<file path="config.mk">
export PLATFORM = ihp-sg13g2
export DESIGN_NAME = crc_chk_s
export DESIGN_NICKNAME = d
export VERILOG_FILES = /design/src/rtl/crc_chk_s.sv
export SDC_FILE = /design/constraint.sdc
export NUM_CORES = 1
export LEC_CHECK = 0
export BUFFER_PORTS_ARGS = -buffer_cell sg13g2_buf_1
export CAP_MARGIN = 20
export CORE_MARGIN = 20
export CORE_UTILIZATION = 35
export DETAILED_ROUTE_END_ITERATION = 8
export SLEW_MARGIN = 30
export SYNTH_ARGS = -nofsm -noshare
export SYNTH_HDL_FRONTEND = slang
export SYNTH_SLANG_ARGS = --single-unit
</file>
<file path="constraint.sdc">
create_clock -name clk -period 0.9 [get_ports clk]
set_input_delay 0.045 -clock clk [delete_from_list [all_inputs] [get_ports clk]]
set_output_delay 0.045 -clock clk [all_outputs]
set_load 0.005 [all_outputs]
</file>
<file path="src/rtl/crc_chk_s.sv">
// Serial CRC checker: shifts {data, received crc} MSB-first through a Galois LFSR,
// one bit per clock, and reports pass when the final residue is zero.
module crc_chk_s #(
  parameter int            DW   = 8,
  parameter int            CW   = 8,
  parameter logic [CW-1:0] POLY = CW'(8'h07),
  parameter logic [CW-1:0] INIT = '0
) (
  input  logic          clk,
  input  logic          rst_b,
  input  logic [DW-1:0] din,
  input  logic [CW-1:0] crc_in,
  input  logic          req,
  output logic          ready,
  output logic          valid,
  output logic          crc_ok,
  output logic [CW-1:0] residue
);

  localparam int N    = DW + CW;
  localparam int CNTW = $clog2(N + 1);

  typedef enum logic [1:0] {IDLE, CALC, DONE} state_t;

  state_t          state_reg, state_next;
  logic [CW-1:0]   lfsr_reg, lfsr_next;
  logic [N-1:0]    shift_reg, shift_next;
  logic [CNTW-1:0] cnt_reg, cnt_next;
  logic            ok_reg, ok_next;
  logic [CW-1:0]   residue_reg, residue_next;

  logic            fb;
  logic [CW-1:0]   lfsr_step;

  assign fb = lfsr_reg[CW-1] ^ shift_reg[N-1];

  // One Galois step: shift left, fold the polynomial in wherever the feedback bit is set.
  generate
    for (genvar gi = 0; gi < CW; gi++) begin : g_step
      if (gi == 0) begin : g_lsb
        assign lfsr_step[gi] = fb & POLY[gi];
      end else begin : g_upper
        assign lfsr_step[gi] = lfsr_reg[gi-1] ^ (fb & POLY[gi]);
      end
    end
  endgenerate

  always_ff @(posedge clk or negedge rst_b) begin
    if (!rst_b) begin
      state_reg   <= IDLE;
      lfsr_reg    <= '0;
      shift_reg   <= '0;
      cnt_reg     <= '0;
      ok_reg      <= 1'b0;
      residue_reg <= '0;
    end else begin
      state_reg   <= state_next;
      lfsr_reg    <= lfsr_next;
      shift_reg   <= shift_next;
      cnt_reg     <= cnt_next;
      ok_reg      <= ok_next;
      residue_reg <= residue_next;
    end
  end

  always_comb begin
    state_next   = state_reg;
    lfsr_next    = lfsr_reg;
    shift_next   = shift_reg;
    cnt_next     = cnt_reg;
    ok_next      = ok_reg;
    residue_next = residue_reg;
    case (state_reg)
      IDLE: begin
        if (req) begin
          state_next = CALC;
          lfsr_next  = INIT;
          shift_next = {din, crc_in};
          cnt_next   = CNTW'(N);
        end
      end
      CALC: begin
        lfsr_next  = lfsr_step;
        shift_next = shift_reg << 1;
        if (cnt_reg != '0) begin
          cnt_next = cnt_reg - CNTW'(1);
        end
        // The last shift lands in the same edge that enters DONE, so capture its result now.
        if (cnt_reg <= CNTW'(1)) begin
          state_next   = DONE;
          ok_next      = (lfsr_step == '0);
          residue_next = lfsr_step;
        end
      end
      DONE: begin
        state_next = IDLE;
      end
      default: begin
        state_next = IDLE;
      end
    endcase
  end

  assign ready   = (state_reg == IDLE);
  assign valid   = (state_reg == DONE);
  assign crc_ok  = ok_reg;
  assign residue = residue_reg;

endmodule

</file>
==> results_dict.tcl, run 1 <==
set metrics [dict create \
    nWellTaps 0 \
    largest_reg_flops 16 \
    avgSynthCellArea_um2 22.3 \
    io_buffers 29 \
    cp_top_family "multiplexers" \
    remaining_drc_errors 0 \
    rsz0062_at_grt "false" \
    fin_crit_sh 0.954 \
    routed_wirelength_um 4930 \
    crit_top_cell "mux2_1" \
    ys_warn_count 1 \
    grt_pass1_vias 1318 \
    r2r-end "shift_reg[3]" \
    path_clk_slew_ns 0.04 \
    setup_viol 0 \
    cp.arrival_ns 0.96 \
    drt_iter0_drc 31 \
    start_kind "flop" \
    drtAntennaViolNets 0 \
    max_stage_delay_ns 0.21 \
    clockPowerShare 0.104 \
    holdPathStages 4 \
    rows 24 \
    ff2ff_path_depth 4 \
    dieArea_mm2 0.0186 \
    relSlewSlack 0.905 \
    htree_levels 3 \
    skew_ns 0.00533 \
    finalPower_mw 7.03 \
    antenna_found_initial 0 \
    critPathSlowestCell "dfrbpq_1" \
    worstReg2RegStart "state_reg[1]" \
    vias_per_cell 5.73 \
    hp-class "input port to flop" \
    root_buffer "buf_4" \
    finalMaxSlewViolations 0 \
    tightestPinTransition_ns 0.237 \
    swShare 0.231 \
    gr-usage-metal3 0.0640 \
    mostFrequentLayoutCell "buf_1" \
    grt_usage 0.0397 \
    syn_nets 165 \
    io_pins 30 \
    grt_max_degree 9 \
    cts_tree "done" \
    nets 231 \
    clock_latency_ns 0.22 \
    endpoint_kind "flop" \
    cellPowerDensity_mw_per_mm2 1800 \
    synth_cell_type_count 21 \
    outcome "complete, no violations" \
    fill_cells 526 \
    fin_util 0.448 \
    insertedDiodeCount 0 \
    fmaxAchievable_ghz 1.16 \
    die_w_um 136 \
    dpl.hpwl_um 3870 \
    cp_cell_sequence "nand2b_2 -> buf_4 -> mux2_1 -> mux2_1" \
    vias 1204 \
    reg2reg_setup_slack_ns 0.04 \
    grt-busiest-layer "Metal2" \
    syn_area_mm2 0.00325 \
    synth_seq_area_share 0.602 \
    period_needed_ns 0.858 \
    overflow 0 \
    clock_path_buffers 2 \
    hp-start "crc_in[1]" \
    crit_type "flop to flop" \
    comb_power_share 0.343 \
    clock_sinks 40 \
    wl_per_cell_um 23.5 \
    critPathMaxFanout 6 \
    synth_seq_cells 40 \
    grt_pass1_wl_um 7800 \
    fin_cells 210 \
    hold_viol 0 \
    start_util 0.374 \
    routabilityCongestion 0.461 \
    grt_use_metal4 0 \
    timing.critical_path.buf_inv 1 \
    grtUsagemetal2 0.0987 \
    die_h_um 136 \
    peakVddDrop_v 0.00915 \
    final_cell_mix "buf_1, dfrbpq_1, mux2_1" \
    core_mm2 0.00871 \
    drv_fanout 0 \
    p_sw_mw 1.62 \
    synth_cells 146 \
    layout-drive-gt1-share 0.129 \
    critPathLaunch "state_reg[1]" \
    cp.required_ns 1.00 \
    numCtsBuffers 9 \
    intPower_mw 5.41 \
    p_leak_nw 323 \
    min_to "shift_reg[1]" \
    maxCapViolations 0 \
    seqPwrFrac 0.553 \
    first_pass_iters 4 \
    area_growth_syn_to_layout_pct 19.9 \
    dp_cells 194 \
]
[worst max-delay path by stage]
stage                         end  slack [ns]  depth (start not counted)
floorplan           shift_reg[15]       0.008                          5
global placement    shift_reg[14]        0.04                          4
detailed placement     residue[3]       -0.03                          4
CTS                 shift_reg[13]       0.001                          4
global route         shift_reg[7]       0.002                          4
finish               shift_reg[3]        0.04                          4
[cell type report]
class / instances / area [um2] / share of cell area
multi-input cells: 87 / 1150 / 0.295
inverters: 12 / 65.3 / 0.0168
flip-flops and latches: 40 / 1960 / 0.503
repair buffers: 62 / 593 / 0.152
clock buffers: 9 / 131 / 0.0335
[worst reg2reg max path, stage by stage (launching register included)]
cell      delay, ns
dfrbpq_1       0.21
nand2b_2       0.13
buf_4          0.12
mux2_1         0.17
mux2_1         0.11
[power groups by stage]
stage | Sequential [mW] | Clock [mW] | Combinational [mW]
CTS | 3.89 | 0.759 | 2.29
floorplan | 3.84 | 0 | 1.71
detailed placement | 3.91 | 0 | 2.27
global placement | 3.92 | 0 | 2.24
finish | 3.89 | 0.731 | 2.41
global route | 3.97 | 0.810 | 2.65
[cell families (layout without fill, tap and decap cells)]
| group | after synthesis | count (layout) | share of synthesized area |
|---|---|---|---|
| AO/OA/AOI/OAI | 21 | 21 | 0.0635 |
| AND/OR/NAND/NOR | 28 | 28 | 0.0747 |
| flip-flops | 40 | 40 | 0.602 |
| multiplexers | 35 | 35 | 0.195 |
| XOR/XNOR | 3 | 3 | 0.0134 |
| buffers and inverters | 19 | 83 | 0.0508 |
[synthesized netlist by cell type, drive strengths merged]
| cell | count | area, um2 |
|---|---|---|
| buf | 7 | 99.8 |
| and2 | 1 | 9.07 |
| nand3b | 1 | 12.7 |
| nor3 | 2 | 18.1 |
| inv | 12 | 65.3 |
| nor4 | 2 | 21.8 |
| mux2 | 35 | 635 |
| nand2b | 3 | 27.2 |
| xnor2 | 3 | 43.5 |
| dfrbpq | 40 | 1960 |
| o21ai | 11 | 99.8 |
| nor2 | 4 | 29.0 |
| nand3 | 2 | 18.1 |
| nor2b | 3 | 30.8 |
| a21oi | 1 | 9.07 |
| a22oi | 9 | 97.6 |
| nand2 | 10 | 76.2 |
[through the flow]
stage | area (um2) | hold WS (ns) | worst slack [ns] | TNS, ns
after floorplan | 3260 | 0.142 | 0.00840 | 0
after global placement | 3660 | 0.223 | 0.0369 | 0
after detailed placement | 3660 | 0.224 | -0.0255 | -0.102
after CTS | 3820 | 0.0785 | 0.00110 | 0
after global routing | 3900 | 0.0903 | 0.00237 | 0
final | 3900 | 0.0963 | 0.0415 | 0
[repair_timing]
item / in CTS / in global routing
hold buffers: 1 / 0
resized for setup: 1 / 7
endpoints found under the setup margin: 8 / 18
pin swaps: 0 / 2
setup buffers: 0 / 6
endpoints found under the hold margin: 1 / 0
[layer usage]
metal	wire length (um)	share of wire	vias to the layer above
Metal3	2160	0.44	6
Metal5	0	0	-
Metal1	-	-	674
Metal4	20	0.0041	0
Metal2	2750	0.56	524
No activity file was read; power rests on OpenSTA's default activity.
==> run 2: changes to the inputs <==
- ABC_AREA: unset -> 1
==> run 2 against run 1 <==
Sequential power is essentially flat. Sequential share of layout area shrank 2.3 points. Final cell count grew 35%. Count of clock-buffer cells in the layout is the same. Global-route usage grew 0.48 points. Worst setup slack lost 0.022 ns. Critical path type unchanged. Largest power group unchanged. Highest routed layer unchanged.
==> results_dict.tcl, run 2 <==
set metrics [dict create \
    path_clk_slew_ns 0.04 \
    dp_slack_ns -0.0432 \
    fin_util 0.468 \
    htree_levels 3 \
    swShare 0.283 \
    dpl.hpwl_um 4490 \
    setup_slack_ns 0.0195 \
    dieArea_mm2 0.0188 \
    synth_seq_cells 40 \
    vias 1564 \
    cp.arrival_ns 0.99 \
    fin_crit_sh 0.978 \
    nets 305 \
    io_buffers 29 \
    p_sw_mw 2.02 \
    largest_reg_flops 16 \
    routed_wirelength_um 5870 \
    intPower_mw 5.11 \
    hold_viol 0 \
    syn_area_mm2 0.00329 \
    critPathMaxFanout 5 \
    clock_path_buffers 2 \
    finalPower_mw 7.13 \
    io_pins 30 \
    grt_pass1_wl_um 9500 \
    wl_per_cell_um 20.7 \
    cts_tree "done" \
    grt_usage 0.0445 \
    die_w_um 137 \
    synthTopCellsByCount "nand2_1, dfrbpq_1, inv_1" \
    setup_viol 0 \
    rows 24 \
    ys_dominant_reg_cell "dfrbpq_1" \
    crit_type "flop to flop" \
    synth_top_cell_by_area "dfrbpq_1" \
    clockPowerShare 0.103 \
    cp.required_ns 1.01 \
    cellPowerDensity_mw_per_mm2 1740 \
    layout-drive-gt1-share 0.155 \
    fin_cells 284 \
    finalSetupTns_ns 0 \
    peakVddDrop_v 0.00751 \
    regArea_mm2 0.00197 \
    start_kind "flop" \
    nWellTaps 0 \
    maxCapViolations 0 \
    ys_warn_count 1 \
    numCtsBuffers 9 \
    post-synth-top-count-cell "nand2_1" \
    vias_per_cell 5.51 \
    syn_nets 224 \
    routabilityCongestion 0.490 \
    comb_power_share 0.353 \
    skew_ns 0.00468 \
    fill_cells 551 \
    synth_cell_type_count 16 \
    area_growth_syn_to_layout_pct 24.3 \
    finalMaxSlewViolations 0 \
    grt_pass1_vias 1674 \
    drv_fanout 0 \
    tightestPinTransition_ns 0.163 \
    whs_ns 0.0174 \
    clock_sinks 40 \
    first_pass_iters 4 \
    core_mm2 0.00875 \
    clock_latency_ns 0.22 \
    outcome "complete, no violations" \
    p_leak_nw 307 \
    drt_iter0_drc 64 \
    synth_top_cell_area_share 0.595 \
    remaining_drc_errors 0 \
    fmaxAchievable_ghz 1.14 \
    synth_area_leaders "dfrbpq_1, nand2_1, inv_1" \
    avgSynthCellArea_um2 16.1 \
    seqPwrFrac 0.544 \
    mostFrequentLayoutCell "buf_1" \
    synth_seq_area_share 0.595 \
    dp_cells 256 \
    placed_cell_area_mm2 0.00373 \
    final_cell_mix "buf_1, nand2_1, dfrbpq_1" \
    final_area_mm2 0.00409 \
    period_needed_ns 0.880 \
    insertedDiodeCount 0 \
    antenna_found_initial 0 \
    grt_max_degree 9 \
    synth_cells 205 \
    root_buffer "buf_4" \
    die_h_um 137 \
    endpoint_kind "flop" \
    hp-class "input port to flop" \
    relSlewSlack 0.935 \
    start_util 0.376 \
    drtAntennaViolNets 0 \
    multi_input_area_mm2 0.00112 \
    rsz0062_at_grt "true" \
    overflow 0 \
]
==> run 2: cell types whose count changed in the layout (fill, tap and decap cells not counted), moves of 6 or more <==
cell	change
nand4_1	+6
buf_2	+10
a21oi_1	+16
a22oi_1	+6
nand2_1	+40
inv_1	+17
mux2_1	-34
o21ai_1	+6
buf_1	+6
==> run 2: path summary, 6_finish.rpt <==
kind / from / to / slack, ns / cells past startpoint
worst min register to register: residue[3] / residue[3] / 0.29 / 2
min in group asynchronous: rst_b / cnt_reg[1] / 0.14 / 2
worst min-delay path: crc_in[1] / shift_reg[1] / 0.02 / 3
max in group asynchronous: rst_b / shift_reg[14] / 0.50 / 3
worst max-delay path: state_reg[0] / residue[6] / 0.02 / 6
worst max register to register: state_reg[0] / residue[6] / 0.02 / 6
==> run 2: cell families (layout without fill, tap and decap cells) <==
family	Yosys count	after routing	synth area share
AND/OR/NAND/NOR	71	71	0.168
AO/OA/AOI/OAI	50	50	0.146
flip-flops	40	40	0.595
buffers and inverters	40	119	0.0727
XOR/XNOR	3	3	0.0132
multiplexers	1	1	0.00551
==> run 2: layout make-up <==
cell class / instances / area share
clock buffers: 9 / 0.0319
inverters: 31 / 0.0421
multi-input cells: 125 / 0.273
flip-flops and latches: 40 / 0.480
repair buffers: 79 / 0.173
==> run 2: timing repair <==
item | in CTS | in global routing
pin swaps | 3 | 5
setup buffers | 6 | 11
endpoints found under the hold margin | 1 | 1
hold buffers | 1 | 1
resized for setup | 5 | 13
setup endpoints to repair | 15 | 34
==> run 2: worst max-delay path, stage by stage (launching register included) <==
cell and delay, ns:
dfrbpq_2 0.20, inv_2 0.03, nor2_2 0.08, nand3_1 0.13
buf_4 0.13, buf_8 0.08, mux2_1 0.12
==> run 2: power groups by stage <==
| stage | logic (mW) | clock network (mW) | registers [mW] |
|---|---|---|---|
| 2_1_floorplan | 1.40 | 0 | 3.84 |
| 3_3_place_gp | 2.17 | 0 | 3.89 |
| 3_5_place_dp | 2.25 | 0 | 3.89 |
| 4_1_cts | 2.33 | 0.768 | 3.88 |
| 5_1_grt | 2.83 | 0.835 | 3.95 |
| 6_report | 2.51 | 0.736 | 3.88 |
==> run 2: metal layers <==
layer   vias up  GRT usage  wire length (um)
Metal1      858          -                 -
Metal3       10     0.0753              2630
Metal4        0          0                49
Metal2      696      0.106              3190
Metal5        -          0                 0
==> run 3: changes to the inputs <==
- CORE_UTILIZATION: 35 -> 49
- PLACE_DENSITY: unset -> 0.75
- SETUP_SLACK_MARGIN: unset -> 0.05
- clock period: 0.9 -> 0.8 ns (I/O delays scaled with it)
==> run 3 against run 2 <==
The run now ends with negative setup slack unresolved. Sequential cell count unchanged. Count of clock-buffer cells in the layout increased by 7. Hold slack got worse by 0.0081 ns. Power increased by 26%. Final area increased by 11%. Sequential share of layout area decreased by 4.7 points. Non-clock buffer count increased by 12. Routed wire length increased by 11%. First-iteration DRC count decreased by 6.3%. Via count increased by 8.6%. Clock skew increased by 0.0029 ns. Critical path type unchanged. Critical endpoint is now cnt_reg[4]. Highest routed layer unchanged.
==> results_dict.tcl, run 3 (same netlist as run 2, synthesis figures left out) <==
set metrics [dict create \
    outcome "finished, violations left" \
    failed_checks "negative setup slack" \
    endpoint_kind "flop" \
    final_area_mm2 0.00455 \
    root_buffer "buf_4" \
    critPathSlowestCell "dfrbpq_2" \
    setup_viol 37 \
    relSlewSlack 0.928 \
    cts_tree "done" \
    skew_ns 0.00755 \
    area_growth_syn_to_layout_pct 38.1 \
    overflow 0 \
    finalSetupTns_ns -1.16 \
    grt_usage 0.0638 \
    cp_cell_sequence "inv_2 -> nor2_2 -> buf_2 -> nand2_2 -> buf_2 -> o21ai_1 -> nand2_1" \
    final_cell_mix "buf_1, nand2_1, dfrbpq_1" \
    wl_per_cell_um 21.6 \
    nWellTaps 0 \
    numCtsBuffers 9 \
    drtAntennaViolNets 0 \
    maxCapViolations 0 \
    fmaxAchievable_ghz 1.14 \
    fin_util 0.737 \
    clock_latency_ns 0.22 \
    drt_iter0_drc 60 \
    die_w_um 122 \
    crit_type "flop to flop" \
    grtUsagemetal2 0.174 \
    gr-usage-metal3 0.0898 \
    clock_path_buffers 2 \
    routed_wirelength_um 6540 \
    seqPwrFrac 0.489 \
    path_clk_slew_ns 0.05 \
    grt_pass1_wl_um 10400 \
    insertedDiodeCount 0 \
    io_pins 30 \
    reg2reg_setup_slack_ns -0.08 \
    largest_reg_flops 16 \
    start_kind "flop" \
    dp_cells 270 \
    remaining_drc_errors 0 \
    grt_max_degree 9 \
    vias 1698 \
    hold_viol 0 \
    period_needed_ns 0.878 \
    dp_slack_ns -0.0694 \
    swShare 0.290 \
    core_mm2 0.00617 \
    nets 317 \
    routabilityCongestion 0.493 \
    mostFrequentLayoutCell "buf_1" \
    max_stage_delay_ns 0.20 \
    antenna_found_initial 0 \
    finalPower_mw 8.99 \
    cp_top_family "buffers and inverters" \
    dieArea_mm2 0.0149 \
    setup_slack_ns -0.0777 \
    timing.critical_path.buf_inv 3 \
    start_util 0.534 \
    rsz0062_at_grt "true" \
    clockPowerShare 0.107 \
    placed_cell_area_mm2 0.00389 \
    die_h_um 122 \
    cp.arrival_ns 0.98 \
    crit_top_cell "buf_2" \
    fin_cells 303 \
    cellPowerDensity_mw_per_mm2 1980 \
    htree_levels 3 \
    cp.required_ns 0.90 \
    whs_ns 0.00932 \
    finalMaxSlewViolations 0 \
    drv_fanout 0 \
    first_pass_iters 4 \
    clock_sinks 40 \
    grt_pass1_vias 1687 \
    p_sw_mw 2.61 \
    intPower_mw 6.39 \
    grt-busiest-layer "Metal2" \
    fin_crit_sh 1.10 \
    hp-class "input port to flop" \
    comb_power_share 0.403 \
    dpl.hpwl_um 4480 \
    grt_use_metal4 0.00260 \
    peakVddDrop_v 0.0218 \
    p_leak_nw 139 \
    tightestPinTransition_ns 0.180 \
    rows 20 \
    io_buffers 29 \
    vias_per_cell 5.60 \
    layout-drive-gt1-share 0.234 \
    critPathMaxFanout 6 \
]
[run 3: cell count changes in the layout (fill, tap and decap cells not counted), moves of 3 or more]
| cell | change |
|---|---|
| nand2_1 | -6 |
| nand2_2 | +6 |
| a21oi_2 | +5 |
| buf_8 | +11 |
| a21oi_1 | -5 |
| buf_1 | +6 |
| buf_4 | -3 |
[run 3: cell type report]
class	instances	area [um2]
Sequential cell	40	1970
Inverter	31	187
Fill cell	262	1620
Multi-Input combinational cell	125	1170
Timing Repair Buffer	91	1040
Clock buffer	16	181
[run 3: tightest hold or removal path, cell delays in order]
cell and delay [ns]:
buf_1 0.05, a21oi_1 0.06, a22oi_1 0.04
[run 3: final timing paths]
path,start,endpoint,cells after the start
setup / recovery,state_reg[0],cnt_reg[4],7
hold / removal,din[0],shift_reg[8],3
setup reg to reg,state_reg[0],cnt_reg[4],7
hold reg to reg,residue[0],residue[0],2
max in group asynchronous,rst_b,shift_reg[11],3
min in group asynchronous,rst_b,shift_reg[6],1
[run 3: timing repair]
item | 4_1_cts | 5_1_grt
hold buffers | 1 | 2
resized for setup | 33 | 28
gates cloned | 0 | 0
hold endpoints to repair | 1 | 2
setup buffers | 4 | 14
pin swaps | 6 | 10
endpoints found under the setup margin | 40 | 42
[run 3: power groups by stage]
| stage | logic (mW) | clock network (mW) | registers, mW |
|---|---|---|---|
| floorplan | 1.66 | 0 | 4.33 |
| CTS | 3.18 | 0.983 | 4.38 |
| detailed placement | 2.62 | 0 | 4.40 |
| finish | 3.63 | 0.966 | 4.40 |
| global placement | 2.54 | 0 | 4.37 |
| global route | 3.97 | 1.08 | 4.48 |
[run 3: layer usage]
layer | vias to the layer above | routed length [um] | share of wire
Metal5 | - | 0 | 0
Metal4 | 0 | 211 | 0.032
Metal3 | 40 | 2560 | 0.39
Metal2 | 760 | 3770 | 0.58
Metal1 | 898 | - | -
